## config.mk

```make
export PLATFORM = asap7
export DESIGN_NAME = barrier_controller
export DESIGN_NICKNAME = d
export VERILOG_FILES = /design/src/rtl/barrier_controller.sv
export SDC_FILE = /design/constraint.sdc
export NUM_CORES = 1
export LEC_CHECK = 0
export BUFFER_PORTS_ARGS = -buffer_cell BUFx4_ASAP7_75t_R
export CORE_MARGIN = 1
export CORE_UTILIZATION = 40
export CORNER = TC
export CTS_CLUSTER_DIAMETER = 10
export CTS_CLUSTER_SIZE = 28
export DETAILED_ROUTE_END_ITERATION = 6
export PLACE_DENSITY = 0.6
export SLEW_MARGIN = 20
export SYNTH_ARGS = -nofsm -noshare
export SYNTH_HDL_FRONTEND = slang
export SYNTH_SLANG_ARGS = --single-unit
export TNS_END_PERCENT = 20
```

## constraint.sdc

```tcl
# times in ps, capacitances in fF
create_clock -name i_clk -period 955 [get_ports i_clk]
set_input_delay 47.75 -clock i_clk [delete_from_list [all_inputs] [get_ports i_clk]]
set_output_delay 47.75 -clock i_clk [all_outputs]
set_load 1 [all_outputs]
```

## src/rtl/barrier_controller.sv

```systemverilog
// barrier_controller: game-side initiator for one barrier lane. Schedules spawns, drives the
// barrier active input, waits for in_position, judges dodge vs collision from pixel overlap,
// and keeps lives / game-over state.
// Optional build macro: BARRIER_CTRL_SCORE_EN adds o_score (saturating dodge counter).
module barrier_controller #(
  parameter int unsigned SPAWN_MIN_FRAMES = 30,
  parameter int unsigned SPAWN_RAND_BITS  = 5,
  parameter int unsigned CHECK_FRAMES     = 4,
  parameter int unsigned APPROACH_TIMEOUT = 64,
  parameter int unsigned RETIRE_FRAMES    = 2,
  parameter int unsigned LIVES_INIT       = 3
) (
  input  logic        i_clk,
  input  logic        i_rst,
  input  logic        i_start,
  input  logic        i_v_sync,
  input  logic        i_in_position,
  input  logic        i_barrier_hit,
  input  logic        i_player_hit,
  output logic        o_active,
  output logic        o_collision,
  output logic        o_dodge,
  output logic [3:0]  o_lives,
  output logic        o_game_over,
`ifdef BARRIER_CTRL_SCORE_EN
  output logic [15:0] o_score,
`endif
  output logic [2:0]  o_state
);

  localparam int unsigned CntW     = 8;
  localparam logic [7:0]  RandMask = 8'((1 << SPAWN_RAND_BITS) - 1);

  typedef enum logic [2:0] {
    StStopped  = 3'd0,
    StIdle     = 3'd1,
    StApproach = 3'd2,
    StCheck    = 3'd3,
    StResolve  = 3'd4,
    StRetire   = 3'd5
  } state_e;

  state_e            state_q, state_d;
  logic [2:0]        vs_sync_q;
  logic [1:0]        ip_sync_q;
  logic              frame_tick, in_pos_sync;
  logic [CntW-1:0]   cnt_q, cnt_d, delay_q, delay_d;
  logic [7:0]        lfsr_q, lfsr_d;
  logic              hit_q, hit_d;
  logic [3:0]        lives_q, lives_d;
  logic              game_over_q, game_over_d;
  logic              active_q, active_d;
  logic              collision_q, collision_d;
  logic              dodge_q, dodge_d;

  assign frame_tick  = vs_sync_q[1] & ~vs_sync_q[2];
  assign in_pos_sync = ip_sync_q[1];

  // Two-flop synchronisers; the third v_sync flop gives the rising-edge detect
  always_ff @(posedge i_clk) begin
    if (i_rst) begin
      vs_sync_q <= '0;
      ip_sync_q <= '0;
    end else begin
      vs_sync_q <= {vs_sync_q[1:0], i_v_sync};
      ip_sync_q <= {ip_sync_q[0], i_in_position};
    end
  end

  // FSM state register
  always_ff @(posedge i_clk) begin
    if (i_rst) state_q <= StStopped;
    else       state_q <= state_d;
  end

  // FSM next-state; start restarts from any state
  always_comb begin
    state_d = state_q;
    case (state_q)
      StStopped:  if (i_start) state_d = StIdle;
      StIdle:     if (frame_tick && (cnt_q == delay_q - CntW'(1))) state_d = StApproach;
      StApproach: begin
        // in_position is level-sampled every cycle since it lasts only one frame
        if (in_pos_sync) state_d = StCheck;
        else if (frame_tick && (cnt_q == CntW'(APPROACH_TIMEOUT - 1))) state_d = StRetire;
      end
      StCheck:    if (frame_tick && (cnt_q == CntW'(CHECK_FRAMES - 1))) state_d = StResolve;
      StResolve:  state_d = StRetire;
      StRetire: begin
        if (frame_tick && (cnt_q == CntW'(RETIRE_FRAMES - 1))) begin
          state_d = (lives_q == 4'd0) ? StStopped : StIdle;
        end
      end
      default:    state_d = StStopped;
    endcase
    if (i_start) state_d = StIdle;
  end

  // Outputs and datapath next values (registered below)
  always_comb begin
    active_d    = (state_d == StApproach) || (state_d == StCheck);
    collision_d = (state_q == StResolve) && hit_q && !i_start;
    dodge_d     = (state_q == StResolve) && !hit_q && !i_start;

    lives_d = lives_q;
    if (i_start) lives_d = 4'(LIVES_INIT);
    else if (collision_d && (lives_q != 4'd0)) lives_d = lives_q - 4'd1;

    game_over_d = game_over_q;
    if (i_start) game_over_d = 1'b0;
    else if ((state_q == StRetire) && (state_d == StStopped)) game_over_d = 1'b1;

    // Overlap only counts while the window is open; RESOLVE consumes and clears it
    hit_d = 1'b0;
    if (!i_start && (state_q == StCheck)) hit_d = hit_q | (i_barrier_hit & i_player_hit);

    cnt_d = cnt_q;
    if (i_start || (state_d != state_q)) cnt_d = '0;
    else if (frame_tick) cnt_d = cnt_q + CntW'(1);

    delay_d = delay_q;
    if ((state_d == StIdle) && (i_start || (state_q != StIdle))) begin
      delay_d = CntW'(SPAWN_MIN_FRAMES) + CntW'(lfsr_q & RandMask);
    end

    // Fibonacci LFSR, taps 8,6,5,4
    lfsr_d = lfsr_q;
    if ((state_q == StIdle) && frame_tick && !i_start) begin
      lfsr_d = {lfsr_q[6:0], lfsr_q[7] ^ lfsr_q[5] ^ lfsr_q[4] ^ lfsr_q[3]};
    end
  end

  // Datapath and output registers
  always_ff @(posedge i_clk) begin
    if (i_rst) begin
      cnt_q       <= '0;
      delay_q     <= '0;
      lfsr_q      <= 8'hA5;
      hit_q       <= 1'b0;
      lives_q     <= 4'(LIVES_INIT);
      game_over_q <= 1'b0;
      active_q    <= 1'b0;
      collision_q <= 1'b0;
      dodge_q     <= 1'b0;
    end else begin
      cnt_q       <= cnt_d;
      delay_q     <= delay_d;
      lfsr_q      <= lfsr_d;
      hit_q       <= hit_d;
      lives_q     <= lives_d;
      game_over_q <= game_over_d;
      active_q    <= active_d;
      collision_q <= collision_d;
      dodge_q     <= dodge_d;
    end
  end

`ifdef BARRIER_CTRL_SCORE_EN
  logic [15:0] score_q;

  // Dodge score, cleared on start, saturating at 9999
  always_ff @(posedge i_clk) begin
    if (i_rst || i_start) score_q <= '0;
    else if (dodge_d && (score_q != 16'd9999)) score_q <= score_q + 16'd1;
  end

  assign o_score = score_q;
`endif

  assign o_active    = active_q;
  assign o_collision = collision_q;
  assign o_dodge     = dodge_q;
  assign o_lives     = lives_q;
  assign o_game_over = game_over_q;
  assign o_state     = state_q;

endmodule

```

==> reports/results.ini, run 1 <==
[worst_setup_path]
cpMaxStageDelayCell=DFFHQNx1
worstPathCellList=OR4x1, OA21x2, OR5x2, OA22x2, OA211x2, AOI21x1
cp-start-kind=flip-flop
r2r_end=delay_q[0]
worst_r2r_startpoint=cnt_q[0]
setup.worst_path.start=cnt_q[0]
critPathCaptureType=flip-flop
ff2ff_path_depth=6
slowest_delay_ps=83
arrival_ps=396
reg2reg_slack_ps=600
path_class=reg -> reg
crit_path_max_fanout=8
required_ps=997

[place]
dpl.hpwl_um=364.9
port_buffers=17
postPlaceCellArea_sq_um=32.41
pre_cts_slack_ps=604.0
dp_cells=301
globalplace.congestion=0.5482

[sta]
drv_slew=0
fin_crit_ps=354.6
tightest_slew_ps=83.24
grt_setup_unrepaired=false
min_period_over_period_pct=37.13
setup_violations=0
max_slew_margin_pct=73.99
fmax_mhz=2820
worst_slack_ps=600.4
final.setup_skew_ps=5.569
tns_ps=0
hold_violations=0

[cells_and_area]
layoutNonFillerInstCount=308
final_common_cell=DFFHQNx1
final_cell_area_sq_um=32.97
diodes=0
syn2layout_area_growth_pct=10.35
fillers=375
ff_latch_area_sq_um=11.08
drive_gt1_share_pct=30.89
multi_input_area_sq_um=16.74
nets=253
final_cell_mix=DFFHQNx1, NAND2x1, INVx1

[worst_hold_path]
hold_path.class=in -> reg
hp-start=i_v_sync
hold_path_depth=2
holdPathEnd=vs_sync_q[0]

[clock_network]
numCtsBuffers=5
cts_sinks=38
clkLatencyLatePin_ps=53
postCtsSetupBuffers=0
cts_resized=0
cts_htree_levels=2
cts_buffer_depth=2
root_buffer=BUFx2
clk_pin_slew_ps=38
cts_tree=built
cts_hold_buf=0

[logic_synthesis]
synth_cell_types=35
syn_avg_cell_area_sq_um=0.1277
synth_nets=241
synth_seq_cells=38
async_reset_ff_share_pct=0
syn_inst=234
seq_area_frac_synth_pct=37.09
synth_flop_cell=DFFHQNx1
yosys_warnings=1
netlist_area_sq_um=29.87

[floorplanning]
coreArea_sq_um=71.86
die_area_sq_um=113.3
fp.dieW_um=10.64
start_util_pct=41.57
die_y_um=10.64
io_pins=18
fp-row-count=31

[pwr]
irDropWorstVdd_uv=636.3
power_density_nw_per_um2=2538
power_leakage_uw=0.02975

[detailed_routing]
wl_m2_um=215
drt-pass1-iter-count=2
drtIter0Drc=17
num_vias=1987
wire_per_inst_um=1.597
drt-total-wl_um=492
via_per_inst=6.451
drc=0
wl_m4_um=30
ant_nets=0
wl_m3_um=233

[global_routing]
grt_pass1_wl_um=788
grt.total_usage_pct=5.454
grt_pass1_vias=1797
grt_overflow=0
grt_max_degree=20

[status]
status=complete, no violations

[run]
cap_violations=0

## logic make-up (layout without fill, tap and decap cells)
logic type / Yosys count / after routing / share of synthesized area, %
AO/OA/AOI/OAI: 39 / 39 / 14.98
XOR/XNOR: 14 / 14 / 7.516
buffers and inverters: 36 / 48 / 6.881
flip-flops: 38 / 38 / 37.09
AND/OR/NAND/NOR: 107 / 107 / 33.53
## cell type report
| type | instances | share of cell area [%] |
|---|---|---|
| multi-input cells | 160 | 50.77 |
| flip-flops and latches | 38 | 33.61 |
| well taps | 62 | 5.484 |
| repair buffers | 17 | 5.263 |
| inverters | 24 | 3.184 |
| clock buffers | 6 | 1.460 |
| clock inverters | 1 | 0.2211 |
## registers in the layout, summed over array words and instances (netlist names)
name and cells:
hit_q 1, o_collision 1, o_dodge 1, delay_q 6, vs_sync_q 3, ip_sync_q 2
o_state 2, o_active 1, lfsr_q 8, o_game_over 1, o_lives 4, cnt_q 8
## where the power goes
group          internal [uW]  total (uW)  switching [uW]
clock network           7.71        23.4            15.7
registers               48.0        49.7            1.73
logic                   5.54        10.6            5.06
total                   61.2        83.7            22.4
## synth_stat cells (3+ instances only)
library cell,number,share of area [%]
OR4x1,4,1.4
DFFHQNx1,38,37
OA21x2,5,1.7
AO21x1,10,2.9
AND2x2,9,2.6
XNOR2x2,11,5.9
NAND2x1,25,7.3
OR5x1,3,1.2
AND4x1,11,3.8
AOI211x1,3,1.8
BUFx2,9,2.2
OR2x2,6,1.8
NOR2x1,14,4.1
AO21x2,3,1.0
INVx1,24,3.5
OR3x1,11,3.2
OA211x2,7,2.7
AND3x1,16,4.7
XOR2x2,3,1.6
AOI21x1,7,2.7
## how the worst max path moves through the flow
stage | to | slack, ps | depth (start not counted)
2_1_floorplan | delay_q[0] | 622 | 8
3_3_place_gp | delay_q[0] | 606 | 6
3_5_place_dp | delay_q[0] | 604 | 6
4_1_cts | delay_q[0] | 603 | 6
5_1_grt | delay_q[0] | 593 | 7
6_report | delay_q[0] | 600 | 6
## worst max-delay path: cells and delay by family (launching register included)
family	cells	cell delay [ps]
AO/OA/AOI/OAI	4	133
flip-flops	1	83
AND/OR/NAND/NOR	2	126
## per-stage QoR
step / utilization (%) / hold WS [ps] / total power, uW
after global placement: 45.10 / 49.46 / 62.43
after global routing: 45.87 / 9.084 / 86.08
after floorplan: - / 48.86 / 60.91
after detailed placement: 45.10 / 49.31 / 62.43
after CTS: 45.87 / 11.15 / 84.54
final: 45.87 / 13.49 / 83.67
## metal layers
metal / track usage [%] / part of all wire [%]
M5: 1.650 / 2.4
M6: 0 / 0
M2: 12.30 / 44
M3: 10.77 / 47
M7: 0 / 0
M4: 1.767 / 6.1
No activity file was read; power rests on OpenSTA's default activity.
==> run 2: changes to the inputs <==
==> constraint.sdc (replaced) <==
# times in ps, capacitances in fF
create_clock -name i_clk -period 370 [get_ports i_clk]
set_input_delay 18.5 -clock i_clk [delete_from_list [all_inputs] [get_ports i_clk]]
set_output_delay 18.5 -clock i_clk [all_outputs]
set_load 1 [all_outputs]
==> run 2 against run 1 <==
  * Wire length up 2.0%
  * Worst setup slack worse by 580 ps
  * Cell area up 3.7%
  * Non-clock buffer count up 14
  * Register-to-register slack worse by 580 ps
  * Sequential share of layout area down 1.2 points
  * Sequential power rose to 2.6 times the previous value
  * Clock-buffer cell count unchanged
  * Critical path depth up 1
  * Maximum frequency up 1.1%
  * Largest power group unchanged
==> reports/results.ini, run 2 (synthesis results as in run 1) <==
[sta]
hold_violations=0
max_slew_margin_pct=73.51
fmax_mhz=2851
drv_slew=0
final.setup_skew_ps=6.047
min_period_over_period_pct=94.79
grt_setup_unrepaired=false
setup_violations=0
tns_ps=0
fin_crit_ps=350.7
tightest_slew_ps=84.78

[cells_and_area]
final_common_cell=DFFHQNx1
syn2layout_area_growth_pct=14.40
final_core_util_pct=47.56
nets=267
final_cell_mix=DFFHQNx1, NAND2x1, INVx1
reg.largest.list=cnt_q: 8 flops, lfsr_q: 8 flops, delay_q: 6 flops
drive_gt1_share_pct=34.87
diodes=0

[detailed_routing]
num_vias=2003
wl_m4_um=29
drc=0
maxUsedRoutingLayer=M5
drt-pass1-iter-count=4
wl_m2_um=220
ant_nets=0
wl_m3_um=236
wire_per_inst_um=1.554
drtIter0Drc=30
drt-total-wl_um=502
via_per_inst=6.201

[clock_network]
root_buffer=BUFx2
clkLatencyLatePin_ps=55
cts_tree=built
numCtsBuffers=5
postCtsSetupBuffers=0
cts_htree_levels=2
cts_buffer_depth=2
clk_pin_slew_ps=37
cts_sinks=38

[place]
globalplace.congestion=0.5711
dpl.hpwl_um=373.2
port_buffers=17

[worst_setup_path]
crit_path_max_fanout=8
cpMaxStageDelayCell=DFFHQNx1
critPathCaptureType=flip-flop
r2r_end=delay_q[0]
path_class=reg -> reg
required_ps=413
arrival_ps=393
reg2reg_slack_ps=19
cp-start-kind=flip-flop
endpoint=delay_q[0]
ff2ff_path_depth=7
worst_r2r_startpoint=delay_q[1]
setup.worst_path.start=delay_q[1]
worstPathCellList=AND5x1, AND4x1, NOR3x1, OR4x1, AO21x1, OA211x2, AOI21x1
slowest_delay_ps=80

[run]
cap_violations=0

[worst_hold_path]
hp-start=i_barrier_hit
hold_path.class=in -> reg

[global_routing]
grt_max_degree=20
grt_pass1_vias=1873
grt_overflow=0
grt_pass1_wl_um=833
grt.total_usage_pct=5.725

[floorplanning]
die_area_sq_um=113.3
coreArea_sq_um=71.86
fp.dieW_um=10.64
start_util_pct=41.57
fp-row-count=31
die_y_um=10.64
io_pins=18

[status]
status=complete, no violations

[pwr]
power_density_nw_per_um2=6480
irDropWorstVdd_uv=1809
power_leakage_uw=0.03170

==> run 2: changes by cell type in the layout (fill, tap and decap cells not counted) <==
cell   delta
INVx3     +1
BUFx3     +8
BUFx2     +6
==> run 2: final cells by class <==
class                   count  area [sq um]
clock buffers               6        0.4811
well taps                  62         1.808
fillers                   392         37.69
inverters                  24         1.050
multi-input cells         160         16.74
repair buffers             31         2.872
flip-flops and latches     38         11.08
clock inverters             2        0.1458
==> run 2: worst min path at each step <==
stage	end	slack, ps	depth (start not counted)
2_1_floorplan	ip_sync_q[0]	25	1
3_3_place_gp	vs_sync_q[0]	49	2
3_5_place_dp	ip_sync_q[0]	49	2
4_1_cts	hit_q	1	3
5_1_grt	hit_q	0.2	3
6_report	hit_q	4	3
==> run 2: stage by stage <==
step	hold slack (ps)	instances	area [sq um]	worst slack [ps]	power [uW]
after CTS	1.467	322	34.10	18.18	222.5
after global placement	49.05	309	33.11	20.13	162.1
after global routing	0.2432	323	34.18	5.413	227.6
final	3.910	323	34.18	19.28	221.5
after floorplan	24.55	234	29.87	37.26	157.2
after detailed placement	49.15	309	33.11	20.46	162.1
==> run 2: layer usage <==
layer | track usage (%) | vias to the layer above
M6 | 0 | 0
M3 | 10.64 | 77
M5 | 1.988 | 0
M2 | 13.55 | 1059
M7 | 0 | -
M1 | - | 850
M4 | 1.767 | 17
==> run 2: repair_timing <==
action,in CTS,in global routing
endpoints found under the hold margin,6,1
hold buffers,5,1
resized for setup,0,0
==> run 2: where the power goes <==
part	internal [uW]	switching, uW
Sequential	124	4.36
Clock	21.0	42.9
Combinational	15.7	13.8
Total	160	61.0
==> run 2: worst max-delay path, delay by kind of cell (launching register included) <==
kind            cells  cell delay, ps
compound gates      3             107
simple gates        4             152
flops               1              80
